===== config.mk =====
export PLATFORM = asap7
export DESIGN_NAME = kmeans_iter_ctrl
export DESIGN_NICKNAME = d
export VERILOG_FILES = /design/src/rtl/kmeans_pkg.sv /design/src/rtl/kmeans_seq_div.sv /design/src/rtl/kmeans_iter_ctrl.sv
export SDC_FILE = /design/constraint.sdc
export NUM_CORES = 1
export LEC_CHECK = 0
export ABC_AREA = 1
export BUFFER_PORTS_ARGS = -buffer_cell BUFx2_ASAP7_75t_R
export CORE_ASPECT_RATIO = 0.75
export CORE_MARGIN = 0.5
export CORE_UTILIZATION = 55
export CORNER = BC
export DETAILED_ROUTE_END_ITERATION = 8
export PLACE_DENSITY = 0.79
export SLEW_MARGIN = 25
export SYNTH_ARGS = -nofsm -noshare
export SYNTH_HDL_FRONTEND = slang
export SYNTH_SLANG_ARGS = --single-unit

===== constraint.sdc =====
# times in ps, capacitances in fF
create_clock -name i_clk -period 890 [get_ports i_clk]
set_clock_uncertainty 20 [all_clocks]
set_input_delay 44.5 -clock i_clk [delete_from_list [all_inputs] [get_ports i_clk]]
set_output_delay 44.5 -clock i_clk [all_outputs]
set_load 1 [all_outputs]

===== src/rtl/kmeans_pkg.sv =====
// Shared types and widths for the K-means iteration controller and its divider.
package kmeans_pkg;

    typedef enum logic [2:0] {
        S_IDLE,
        S_CLEAR,
        S_PASS,
        S_DRAIN,
        S_DIV,
        S_CHECK,
        S_DONE
    } state_t;

    localparam int PIX_W = 24;
    localparam int CH_W  = 8;
    localparam int ACC_W = 24;
    localparam int CNT_W = 12;

    // One quotient bit per dividend bit; the load cycle comes on top of this.
    localparam int DIV_STEPS = ACC_W;

    function automatic logic [CH_W-1:0] absDiff(input logic [CH_W-1:0] a, input logic [CH_W-1:0] b);
        return (a > b) ? (a - b) : (b - a);
    endfunction

endpackage


===== src/rtl/kmeans_seq_div.sv =====
// Restoring divider, 24-bit sum by 12-bit count, 8-bit saturated quotient.
// Optional KMEANS_ROUND_EN biases the dividend by half the divisor for round-to-nearest.
module kmeans_seq_div
    import kmeans_pkg::*;
(
    input  logic               i_clk,
    input  logic               i_reset,
    input  logic               i_start,
    input  logic [ACC_W-1:0]   i_dividend,
    input  logic [CNT_W-1:0]   i_divisor,
    output logic               o_busy,
    output logic               o_done,
    output logic [CH_W-1:0]    o_quot
);

    logic [ACC_W-1:0] r_quo;
    logic [CNT_W-1:0] r_rem;
    logic [CNT_W-1:0] r_div;
    logic [4:0]       r_steps;
    logic             r_ovf;
    logic             r_busy;

    logic [ACC_W:0]   w_biased;
    logic [CNT_W:0]   w_shift;
    logic             w_fits;
    logic [CNT_W-1:0] w_remNext;
    logic [ACC_W-1:0] w_quoNext;

`ifdef KMEANS_ROUND_EN
    assign w_biased = {1'b0, i_dividend} + {{(ACC_W-CNT_W+1){1'b0}}, (i_divisor >> 1)};
`else
    assign w_biased = {1'b0, i_dividend};
`endif

    // The remainder after a successful subtract is below the divisor, so 12-bit wrap is exact.
    assign w_shift   = {r_rem, r_quo[ACC_W-1]};
    assign w_fits    = (w_shift >= {1'b0, r_div});
    assign w_remNext = w_fits ? (w_shift[CNT_W-1:0] - r_div) : w_shift[CNT_W-1:0];
    assign w_quoNext = {r_quo[ACC_W-2:0], w_fits};

    assign o_busy = r_busy;
    assign o_done = r_busy && (r_steps == 5'd1);
    assign o_quot = (r_ovf || (|w_quoNext[ACC_W-1:CH_W])) ? {CH_W{1'b1}} : w_quoNext[CH_W-1:0];

    always_ff @(posedge i_clk) begin
        if (i_reset) begin
            r_quo   <= '0;
            r_rem   <= '0;
            r_div   <= '0;
            r_steps <= '0;
            r_ovf   <= 1'b0;
            r_busy  <= 1'b0;
        end else if (i_start) begin
            r_quo   <= w_biased[ACC_W-1:0];
            r_ovf   <= w_biased[ACC_W];
            r_rem   <= '0;
            r_div   <= i_divisor;
            r_steps <= 5'(DIV_STEPS);
            r_busy  <= 1'b1;
        end else if (r_busy) begin
            r_quo   <= w_quoNext;
            r_rem   <= w_remNext;
            r_steps <= r_steps - 5'd1;
            if (r_steps == 5'd1) begin
                r_busy <= 1'b0;
            end
        end
    end

endmodule


===== src/rtl/kmeans_iter_ctrl.sv =====
// K-means iteration controller: sequences passes, divides sums into new means, checks convergence.
// Build option KMEANS_ROUND_EN selects round-to-nearest means (see kmeans_seq_div).
module kmeans_iter_ctrl
    import kmeans_pkg::*;
#(
    parameter int K        = 4,
    parameter int NPIX     = 4096,
    parameter int MAX_ITER = 16,
    parameter int TOL      = 0
) (
    input  logic                 i_clk,
    input  logic                 i_reset,
    input  logic                 i_start,
    input  logic [K*PIX_W-1:0]   i_init_means,
    input  logic                 i_pix_valid,
    output logic                 o_pix_ready,
    output logic                 o_acc_clr,
    output logic                 o_pass_en,
    input  logic [K*3*ACC_W-1:0] i_acc_in,
    input  logic [K*CNT_W-1:0]   i_cnt_in,
    output logic [K*PIX_W-1:0]   o_means,
    output logic [4:0]           o_iter,
    output logic                 o_busy,
    output logic                 o_done,
    output logic                 o_converged
);

    localparam int PC_W = $clog2(NPIX + 1);
    localparam int CL_W = (K > 1) ? $clog2(K) : 1;
    localparam logic [4:0] SLOT_LAST = 5'(DIV_STEPS);

    state_t             r_state;
    state_t             w_nextState;
    logic [PC_W-1:0]    r_pixCnt;
    logic [4:0]         r_slotCyc;
    logic [CL_W-1:0]    r_cluster;
    logic [1:0]         r_chan;
    logic [K*PIX_W-1:0] r_means;
    logic [K*PIX_W-1:0] r_shadow;
    logic [4:0]         r_iter;
    logic               r_converged;

    int                 w_byte;
    logic [ACC_W-1:0]   w_sum;
    logic [CNT_W-1:0]   w_cnt;
    logic               w_divStart;
    logic               w_divBusy;
    logic               w_divDone;
    logic [CH_W-1:0]    w_quot;
    logic               w_lastSlot;
    logic               w_convNow;
    logic [4:0]         w_iterInc;

    // Mean bytes are laid out B,G,R per cluster, so channel R of cluster c is byte 3c+2.
    assign w_byte     = int'(r_cluster) * 3 + 2 - int'(r_chan);
    assign w_sum      = i_acc_in[w_byte*ACC_W +: ACC_W];
    assign w_cnt      = i_cnt_in[int'(r_cluster)*CNT_W +: CNT_W];
    assign w_divStart = (r_state == S_DIV) && (r_slotCyc == 5'd0) && !w_divBusy;
    assign w_lastSlot = (r_cluster == CL_W'(K-1)) && (r_chan == 2'd2) && (r_slotCyc == SLOT_LAST);
    assign w_iterInc  = r_iter + 5'd1;

    kmeans_seq_div u_div (
        .i_clk      (i_clk),
        .i_reset    (i_reset),
        .i_start    (w_divStart),
        .i_dividend (w_sum),
        .i_divisor  (w_cnt),
        .o_busy     (w_divBusy),
        .o_done     (w_divDone),
        .o_quot     (w_quot)
    );

    always_comb begin
        w_convNow = 1'b1;
        for (int b = 0; b < 3*K; b++) begin
            if (absDiff(r_shadow[b*CH_W +: CH_W], r_means[b*CH_W +: CH_W]) > CH_W'(TOL)) begin
                w_convNow = 1'b0;
            end
        end
    end

    always_ff @(posedge i_clk) begin
        if (i_reset) begin
            r_state <= S_IDLE;
        end else begin
            r_state <= w_nextState;
        end
    end

    always_comb begin
        w_nextState = r_state;
        case (r_state)
            S_IDLE, S_DONE: if (i_start) w_nextState = S_CLEAR;
            S_CLEAR:        w_nextState = S_PASS;
            S_PASS:         if (i_pix_valid && (r_pixCnt == PC_W'(NPIX-1))) w_nextState = S_DRAIN;
            S_DRAIN:        w_nextState = S_DIV;
            S_DIV:          if (w_lastSlot) w_nextState = S_CHECK;
            S_CHECK:        w_nextState = (w_convNow || (w_iterInc == 5'(MAX_ITER))) ? S_DONE : S_CLEAR;
            default:        w_nextState = S_IDLE;
        endcase
    end

    // Every division slot is the same length; empty clusters just keep their old byte.
    always_ff @(posedge i_clk) begin
        if (i_reset) begin
            r_pixCnt    <= '0;
            r_slotCyc   <= '0;
            r_cluster   <= '0;
            r_chan      <= '0;
            r_means     <= '0;
            r_shadow    <= '0;
            r_iter      <= '0;
            r_converged <= 1'b0;
        end else begin
            case (r_state)
                S_IDLE, S_DONE: begin
                    if (i_start) begin
                        r_means     <= i_init_means;
                        r_iter      <= '0;
                        r_converged <= 1'b0;
                    end
                end
                S_CLEAR: r_pixCnt <= '0;
                S_PASS:  if (i_pix_valid) r_pixCnt <= r_pixCnt + 1'b1;
                S_DRAIN: begin
                    r_slotCyc <= '0;
                    r_cluster <= '0;
                    r_chan    <= '0;
                end
                S_DIV: begin
                    if (r_slotCyc == SLOT_LAST) begin
                        r_slotCyc <= '0;
                        if (w_divDone && (w_cnt != '0)) begin
                            r_shadow[w_byte*CH_W +: CH_W] <= w_quot;
                        end else begin
                            r_shadow[w_byte*CH_W +: CH_W] <= r_means[w_byte*CH_W +: CH_W];
                        end
                        if (r_chan == 2'd2) begin
                            r_chan    <= '0;
                            r_cluster <= r_cluster + 1'b1;
                        end else begin
                            r_chan <= r_chan + 2'd1;
                        end
                    end else begin
                        r_slotCyc <= r_slotCyc + 5'd1;
                    end
                end
                S_CHECK: begin
                    r_means <= r_shadow;
                    r_iter  <= w_iterInc;
                    if (w_nextState == S_DONE) begin
                        r_converged <= w_convNow;
                    end
                end
                default: ;
            endcase
        end
    end

    assign o_pix_ready = (r_state == S_PASS);
    assign o_acc_clr   = (r_state == S_CLEAR);
    assign o_pass_en   = i_pix_valid && (r_state == S_PASS);
    assign o_means     = r_means;
    assign o_iter      = r_iter;
    assign o_busy      = (r_state != S_IDLE) && (r_state != S_DONE);
    assign o_done      = (r_state == S_DONE);
    assign o_converged = r_converged;

endmodule


==> results.tsv, run 1 <==
stage	metric	value	unit
critical_path	rr_worst_depth	18	
critical_path	reg2reg_to	u_div.r_quo[20]	
critical_path	critPathCaptureType	register	
floorplan	core-area	777	µm²
yosys	synth.top_cell.area_share	0.186	
critical_path	startpoint_type	register	
min_path	min_to	o_means[37]	
yosys	synth_top_cells_by_area	DFFHQNx1 19%, AOI21x1 13%, OAI21x1 12%	
cts	numCtsBuffers	16	
yosys	syn_inst	3890	
yosys	yosys_warnings	1	
route	antenna_left	0	
floorplan	num_rows	89	
cts	cts.clk_slew.worst_paths	14	ps
critical_path	worstPathMaxFanout	31	
route	drcViolationCount	0	
floorplan	die-height	25.3	µm
job	cap_violations	0	
critical_path	critPathMostFrequentCell	OAI21x1	
route	first_pass_iters	4	
timing	fin_crit_sh	0.948	
layout	final_util	0.623	
cts	ctsResizeCount	0	
timing	rsz0062_at_grt	false	
cts	clock-sinks	277	
min_path	holdPathStages	4	
yosys	yosys.area.top_type	DFFHQNx1	
layout	diodes	0	
global_routing	grt.total_usage	0.182	
critical_path	reg2reg_from	r_cluster[1]	
critical_path	path_class	reg -> reg	
layout	area_growth	11.7	%
timing	slew_headroom	-0.646	
power_and_ir_drop	power_density	3810	nW/µm²
global_routing	overflow	0	
timing	hold_viol	0	
layout	final_cell_mix	760 x BUFx2, 477 x AOI21x1, 447 x OAI21x1, 432 x AO21x1, 358 x NAND2x1	
layout	final_layout_size_suffix_gt1_frac	0.335	
placement	pre_cts_ws	87.8	ps
floorplan	io_pins	543	
critical_path	slowest_stage	INVx2	
timing	setup_ws	46.3	ps
critical_path	path_buf_inv	5	
critical_path	worstPathCellList	INVx2 > FAx1 > INVx1 > NAND2x1 > INVx1 > FAx1 > BUFx3 > AOI21x1 > AND2x2 > NOR2x1 > NOR2x2 > INVx2 > OAI21x1 > OAI21x1 > NOR2x1 > OAI21x1 > NAND2x1 > AOI21x1	
timing	drv_slew	102	
global_routing	grt_max_degree	130	
global_routing	grt_pass1_wl	19500	µm
timing	setup_tns	0	ps
route	drt_iter0_drc	889	
critical_path	required	921	ps
outcome	status	finished with violations	
layout	final_common_cell	BUFx2	
yosys	avgSynthCellArea	0.111	µm²
cts	cts-root-buf	BUFx8	
placement	port_buffers	542	
cts	cts_buffer_depth	3	
route	drt_wl_total	13400	µm
cts	cts_setup_buffers	0	
yosys	ys_types	42	
floorplan	start_util	0.558	
critical_path	cpPeakStageDelay	113	ps
critical_path	crit_arrival	874	ps
power_and_ir_drop	ir_drop	0.00176	V
cts	clk_latency	70	ps
layout	nNetsFinal	4829	
timing	min_period	844	ps
global_routing	grt_pass1_vias	34200	
route	num_vias	39000	
cts	cts_tree	done	
cts	cts_hold_buf	209	
timing	hold_ws	2.24	ps
floorplan	dieArea	846	µm²
cts	h-tree-depth	1	
placement	hpwlAfterDp	9890	µm
critical_path	critPathTopFamily	buffers and inverters	
min_path	hold_start	i_init_means[37]	
min_path	min_path_type	in -> reg	
timing	max_freq	1190	MHz
outcome	violations	max-slew violations	
route	vias_per_cell	8.44	
timing	tightest_slew	527	ps
placement	gp_congestion	0.648	
critical_path	reg2reg_slack	46	ps
yosys	yosysSeqAreaShare	0.186	
yosys	ys_ff_latch	277	
floorplan	die_x	33.4	µm
route	post_drt_wl_per_cell	2.89	µm
yosys	synth_area	434	µm²
timing	finalSetupViolations	0	
yosys	syn_nets	4332	
power_and_ir_drop	p_leak	313	nW
[state kept, by name (all words and copies together) (netlist names), 3 cells and up]
signal         cells
o_iter             5
o_means           96
r_pixCnt          13
r_shadow          96
r_slotCyc          5
r_state            3
u_div.r_div       12
u_div.r_quo       24
u_div.r_rem       12
u_div.r_steps      5
[worst min-delay path: stages]
cell and delay, ps:
BUFx2 11, BUFx2 12, AO221x1 17, AND2x2 14
[cells by family after synthesis]
logic type	synth area share
xor+xnor	0.0418
compound gates	0.458
simple gates	0.218
flops	0.186
fa+ha+maj	0.00313
buf+inv	0.0932
[metrics by stage]
stage	cells	total power [mW]	area, µm²
2_1_floorplan	3890	1.28	434
5_1_grt	4620	1.88	484
4_1_cts	4604	1.82	481
6_report	4620	1.85	484
3_5_place_dp	4367	1.44	459
3_3_place_gp	4367	1.44	459
[cells in the mapped netlist, drive strengths merged]
library cell	number
AOI21	477
OAI21	447
AO21	432
NAND2	359
INV	351
BUF	328
OA21	293
DFFHQN	277
NOR2	232
AND2	168
AND3	100
XNOR2	81
AO22	69
NAND3	57
XOR2	32
AO221	28
NOR3	24
OA211	22
AND4	18
AOI211	12
AO32	11
OR2	11
AOI22	10
AND5	9
OR3	9
OA22	8
FA	6
OR5	6
OAI22	5
OR4	5
OA31	2
MAJ	1
[routing by layer]
metal,GRT usage,share of wire,routed length (µm),up-vias
M7,0,0.00015,2,-
M5,0.0308,0.035,470,14
M4,0.0860,0.18,2370,593
M3,0.338,0.45,5960,3654
M1,-,-,-,14300
M2,0.435,0.34,4550,20500
M6,0,0.00097,13,2
[how the worst max path moves through the flow]
stage	cells after the start	slack (ps)	from	endpoint
floorplan	19	343	r_cluster[0]	r_shadow[88]
global placement	18	103	r_cluster[1]	u_div.r_quo[16]
detailed placement	18	88	r_cluster[1]	u_div.r_quo[16]
CTS	16	78	r_cluster[1]	u_div.r_quo[8]
global route	18	19	r_cluster[1]	u_div.r_quo[20]
finish	18	46	r_cluster[1]	u_div.r_quo[20]
[layout make-up]
class	count	area [µm²]
tap	223	6.50
clock inverter	2	0.190
inverter	351	15.6
fill	4182	293
sequential	277	80.8
clock buffer	26	6.33
timing repair buffer	807	62.5
multi-input combinational	2934	312
[power breakdown]
group	total (mW)	switching, mW	internal (mW)
combinational	0.966	0.547	0.419
sequential	0.506	0.0150	0.491
clock	0.374	0.177	0.197
No activity file was read; power rests on OpenSTA's default activity.
==> run 2: changes to the inputs <==
--- a/config.mk
+++ b/config.mk
@@ -6,7 +6,7 @@
 export NUM_CORES = 1
 export LEC_CHECK = 0
 export ABC_AREA = 1
-export BUFFER_PORTS_ARGS = -buffer_cell BUFx2_ASAP7_75t_R
+export BUFFER_PORTS_ARGS = -buffer_cell BUFx4_ASAP7_75t_R
 export CORE_ASPECT_RATIO = 0.75
 export CORE_MARGIN = 0.5
 export CORE_UTILIZATION = 55
==> results.tsv, run 2 (same netlist as run 1, synthesis figures left out) <==
stage	metric	value	unit	change
layout	final_layout_size_suffix_gt1_frac	0.325		-0.0106
critical_path	path_class	reg -> reg		
critical_path	worstPathMaxFanout	92		+200%
layout	finish.instance_area	496	µm²	+2.5%
global_routing	grt.total_usage	0.179		-0.00240
timing	tightest_slew	292	ps	-234 ps
route	drt_wl_total	13200	µm	-1.4%
timing	max_freq	1320	MHz	+11%
power_and_ir_drop	switchingPower	0.742	mW	+0.44%
route	drcViolationCount	0		unchanged
outcome	status	finished clean		
power_and_ir_drop	seqPwrFrac	0.268		-0.006
power_and_ir_drop	ir_drop	0.00229	V	+30%
placement	pre_cts_ws	129	ps	+41.4 ps
global_routing	grt_pass1_vias	33400		-2.4%
power_and_ir_drop	p_total	1.89	mW	+2.4%
critical_path	reg2reg_from	r_cluster[1]		
critical_path	required	924	ps	+3 ps
cts	cts_tree	done		
layout	multi_input_area	312	µm²	unchanged
timing	hold_ws	1.76	ps	-0.484 ps
critical_path	cpPeakStageDelay	72	ps	-41 ps
placement	hpwlAfterDp	9800	µm	-0.90%
placement	gp_congestion	0.635		-1.9%
critical_path	rr_worst_depth	21		+3
power_and_ir_drop	swShare	0.393		-0.00787
timing	rsz0062_at_grt	false		
route	num_vias	38500		-1.2%
layout	fillers	4196		+0.33%
timing	drv_slew	0		-100%
layout	final_cell_mix	542 x BUFx4, 477 x AOI21x1, 447 x OAI21x1, 432 x AO21x1, 358 x NAND2x1		
route	drt_iter0_drc	969		+9.0%
power_and_ir_drop	power_density	3810	nW/µm²	about the same
floorplan	dieArea	846	µm²	unchanged
cts	clk_latency	69	ps	about the same
route	vias_per_cell	8.47		+0.31%
route	first_pass_iters	6		+2
placement	port_buffers	542		unchanged
global_routing	overflow	0		unchanged
layout	diodes	0		unchanged
global_routing	grt_max_degree	125		-3.8%
critical_path	endpoint	u_div.r_quo[8]		
route	antenna_left	0		unchanged
timing	min_period	758	ps	-86.1 ps
power_and_ir_drop	pwr-share-comb	0.526		+0.003
timing	slew_headroom	0.0870		+0.733
placement	place_inst	4364		-0.069%
cts	h-tree-depth	1		unchanged
layout	nNetsFinal	4760		-1.4%
critical_path	crit_arrival	791	ps	-83 ps
floorplan	io_pins	543		unchanged
critical_path	slowest_stage	DFFHQNx1		
min_path	min_path_type	in -> reg		
cts	cts-root-buf	BUFx8		
critical_path	critPathCaptureType	register		
power_and_ir_drop	p_leak	328	nW	+5.1%
floorplan	num_rows	89		unchanged
global_routing	grt_pass1_wl	19100	µm	-1.7%
timing	setup_ws	132	ps	+86.1 ps
layout	regArea	80.8	µm²	unchanged
placement	place_area	475	µm²	+3.4%
cts	cts_hold_buf	139		-33%
timing	setup_tns	0	ps	unchanged
job	cap_violations	0		unchanged
critical_path	startpoint_type	register		
power_and_ir_drop	p_int	1.15	mW	+3.8%
layout	final_common_cell	BUFx4		
critical_path	reg2reg_slack	132	ps	+86 ps
cts	cts_buffer_depth	3		unchanged
floorplan	die_x	33.4	µm	unchanged
floorplan	start_util	0.558		unchanged
critical_path	reg2reg_to	u_div.r_quo[8]		
route	post_drt_wl_per_cell	2.90	µm	about the same
floorplan	die-height	25.3	µm	unchanged
layout	final_util	0.639		+0.0156
timing	finalSetupViolations	0		unchanged
critical_path	startpoint	r_cluster[1]		
timing	hold_viol	0		unchanged
cts	cts.clk_slew.worst_paths	15	ps	about the same
layout	final_cells	4551		-1.5%
cts	clock-sinks	277		unchanged
floorplan	core-area	777	µm²	unchanged
layout	area_growth	14.5	%	
cts	numCtsBuffers	16		unchanged
cts	cts_setup_buffers	0		unchanged
timing	fin_crit_sh	0.851		-0.0968
power_and_ir_drop	pwr-share-clk	0.206		+0.003
critical_path	worstPathCellList	INVx2 > FAx1 > BUFx3 > INVx1 > NAND2x1 > INVx1 > FAx1 > BUFx3 > INVx1 > XOR2x2 > BUFx6f > INVx3 > BUFx16f > BUFx6f > OAI21x1 > AOI21x1 > OAI21x1 > NAND2x1 > OAI21x1 > NAND2x1 > AOI21x1		
cts	ctsResizeCount	0		unchanged
==> run 2: cell count changes in the layout (fill, tap and decap cells not counted), sizes merged <==
cell,delta
CKINVDC,+3
BUF,-72
==> run 2: worst min path at each step <==
stage                     startpoint            to  cells past startpoint
floorplan               r_pixCnt[10]  r_pixCnt[10]                      2
global placement        r_pixCnt[10]  r_pixCnt[10]                      2
detailed placement      r_pixCnt[10]  r_pixCnt[10]                      2
CTS                 i_init_means[71]   o_means[71]                      4
global route        i_init_means[53]   o_means[53]                      4
finish              i_init_means[75]   o_means[75]                      4
==> run 2: worst max-delay path, delay by kind of cell (launching register included) <==
family,cells,cell delay (ps)
AND/OR/NAND/NOR,3,34
buffers and inverters,10,343
adder cells (fa/ha/maj),2,74
XOR/XNOR,1,43
AO/OA/AOI/OAI,5,71
flip-flops,1,72
==> run 2: layer usage <==
metal | vias to the layer above | GRT usage | wire length (µm) | part of all wire
M7 | - | 0 | 0 | 0
M6 | 0 | 0.00105 | 10 | 0.00076
M5 | 16 | 0.0274 | 415 | 0.031
M4 | 504 | 0.0795 | 2220 | 0.17
M3 | 3542 | 0.330 | 5880 | 0.45
M2 | 20300 | 0.442 | 4660 | 0.35
M1 | 14100 | - | - | -
==> run 2: final cells by class <==
type,instances,share of cell area
multi-input cells,2934,0.629
flip-flops and latches,277,0.163
repair buffers,738,0.148
inverters,351,0.0315
well taps,223,0.0131
clock buffers,23,0.0128
clock inverters,5,0.00244
==> run 2: power groups by stage <==
stage	clock network, mW	registers (mW)	logic (mW)
final	0.390	0.507	0.994
after global routing	0.401	0.507	1.02
after CTS	0.388	0.507	0.971
after detailed placement	0	0.523	0.955
after global placement	0	0.523	0.952
after floorplan	0	0.519	0.763
==> run 3: changes to the inputs <==
--- a/config.mk
+++ b/config.mk
@@ -11,6 +11,7 @@
 export CORE_MARGIN = 0.5
 export CORE_UTILIZATION = 55
 export CORNER = BC
+export CTS_BUF_LIST = BUFx4_ASAP7_75t_R
 export DETAILED_ROUTE_END_ITERATION = 8
 export PLACE_DENSITY = 0.79
 export SLEW_MARGIN = 25
==> results.tsv, run 3 (same netlist as run 1, synthesis figures left out) <==
stage	metric	value	unit	change
layout	diodes	0		unchanged
route	antenna_left	0		unchanged
layout	area_growth	16.2	%	
timing	rsz0062_at_grt	false		
global_routing	grt_pass1_wl	19500	µm	+2.1%
cts	ctsResizeCount	0		unchanged
cts	cts.clk_slew.worst_paths	15	ps	about the same
global_routing	grt_max_degree	125		unchanged
layout	regArea	80.8	µm²	unchanged
floorplan	io_pins	543		unchanged
route	first_pass_iters	6		unchanged
timing	tightest_slew	284	ps	-8.01 ps
power_and_ir_drop	power_density	3710	nW/µm²	-2.7%
cts	cts_buffer_depth	3		unchanged
floorplan	die-height	25.3	µm	unchanged
layout	fillers	4173		-0.55%
critical_path	path_buf_inv	10		unchanged
cts	cts_tree	done		
cts	cts_hold_buf	246		+77%
timing	setup_ws	130	ps	-2.17 ps
layout	final_cells	4698		+3.2%
timing	min_period	760	ps	+2.16 ps
critical_path	critPathCaptureType	register		
critical_path	startpoint_type	register		
global_routing	grt.total_usage	0.183		+0.00383
min_path	min_path_type	in -> reg		
timing	max_freq	1320	MHz	-0.28%
route	vias_per_cell	8.34		-1.5%
cts	numCtsBuffers	46		+30
route	drt_wl_total	13400	µm	+1.7%
timing	hold_viol	0		unchanged
cts	cts_setup_buffers	0		unchanged
floorplan	num_rows	89		unchanged
power_and_ir_drop	ir_drop	0.00127	V	-45%
timing	drv_slew	0		unchanged
route	drt_iter0_drc	982		+1.3%
outcome	status	finished clean		
timing	slew_headroom	0.112		+0.0250
cts	h-tree-depth	2		+1
job	cap_violations	0		unchanged
critical_path	worstPathCellList	INVx2 > FAx1 > BUFx3 > INVx1 > NAND2x1 > INVx1 > FAx1 > BUFx3 > INVx1 > XOR2x2 > BUFx6f > INVx3 > BUFx16f > BUFx6f > OAI21x1 > AOI21x1 > OAI21x1 > NAND2x1 > OAI21x1 > NAND2x1 > AOI21x1		
route	wl_m2	4720	µm	+1.3%
power_and_ir_drop	p_leak	332	nW	+1.2%
route	post_drt_wl_per_cell	2.85	µm	-1.4%
timing	finalSetupViolations	0		unchanged
critical_path	path_class	reg -> reg		
layout	final_cell_mix	605 x BUFx4, 477 x AOI21x1, 447 x OAI21x1, 432 x AO21x1, 358 x NAND2x1		
timing	setup_tns	0	ps	unchanged
critical_path	cpPeakStageDelay	73	ps	about the same
global_routing	grt_pass1_vias	34300		+2.8%
layout	multi_input_area	312	µm²	unchanged
floorplan	start_util	0.558		unchanged
placement	hpwlAfterDp	9800	µm	unchanged
cts	clock-sinks	277		unchanged
critical_path	slowest_stage	DFFHQNx1		
cts	clk_latency	78	ps	+9 ps
placement	place_inst	4364		unchanged
layout	final_layout_size_suffix_gt1_frac	0.347		+0.0222
placement	gp_congestion	0.635		unchanged
route	drcViolationCount	0		unchanged
floorplan	core-area	777	µm²	unchanged
layout	final_common_cell	BUFx4		
route	m3_length	5980	µm	+1.8%
global_routing	overflow	0		unchanged
critical_path	required	933	ps	+10 ps
placement	pre_cts_ws	129	ps	unchanged
route	num_vias	39200		+1.7%
placement	port_buffers	542		unchanged
floorplan	dieArea	846	µm²	unchanged
critical_path	crit_arrival	803	ps	+12 ps
critical_path	critPathTopFamily	buffers and inverters		
cts	cts-root-buf	BUFx4		
timing	fin_crit_sh	0.854		+0.00243
critical_path	worstPathMaxFanout	92		unchanged
floorplan	die_x	33.4	µm	unchanged
route	wl_m4	2270	µm	+2.4%
layout	nNetsFinal	4893		+2.8%
run 3: changes by cell type in the layout (fill, tap and decap cells not counted), sizes merged:
cell and delta:
CKINVDC -3, INV +7, BUF +143
run 3: layer usage:
metal	vias to the layer above	share of wire	GRT usage
M1	14400	-	-
M2	20700	0.35	0.444
M3	3475	0.45	0.337
M4	548	0.17	0.0859
M5	4	0.032	0.0312
M6	0	0.000075	0
M7	-	0	0
run 3: worst paths after layout:
path	slack, ps	endpoint	cells past startpoint	startpoint
min	3	o_means[72]	5	i_init_means[72]
max reg2reg	130	u_div.r_quo[8]	21	r_cluster[1]
min reg2reg	24	r_pixCnt[10]	2	r_pixCnt[10]
max	130	u_div.r_quo[8]	21	r_cluster[1]
run 3: power breakdown:
part           switching [mW]  internal (mW)  total (mW)  leakage [nW]
sequential             0.0158          0.492       0.507          45.5
combinational           0.546          0.459        1.00           282
clock                   0.184          0.171       0.355          5.15
total                   0.746           1.12        1.87           332
run 3: final cells by class:
class,count,area share
multi-input cells,2934,0.620
repair buffers,841,0.162
flip-flops and latches,277,0.160
inverters,351,0.0311
well taps,223,0.0129
clock buffers,63,0.0128
clock inverters,9,0.00116
run 3: worst register-to-register path: stages (launching register included):
cell and delay (ps):
DFFHQNx1 73, INVx2 59, FAx1 45, BUFx3 23, INVx1 23, NAND2x1 13
INVx1 13, FAx1 30, BUFx3 25, INVx1 60, XOR2x2 45, BUFx6f 36
INVx3 90, BUFx16f 34, BUFx6f 29, OAI21x1 54, AOI21x1 13, OAI21x1 16
NAND2x1 12, OAI21x1 14, NAND2x1 9, AOI21x1 9
run 3: stage by stage:
stage                     hold slack [ps]  utilization  area, µm²  total power [mW]
after floorplan                      22.6            -        434              1.28
after global placement               24.0        0.611        475              1.47
after detailed placement             23.5        0.611        475              1.48
after CTS                          0.0355        0.643        500              1.84
after global routing                0.308        0.648        504              1.90
final                                3.21        0.648        504              1.87
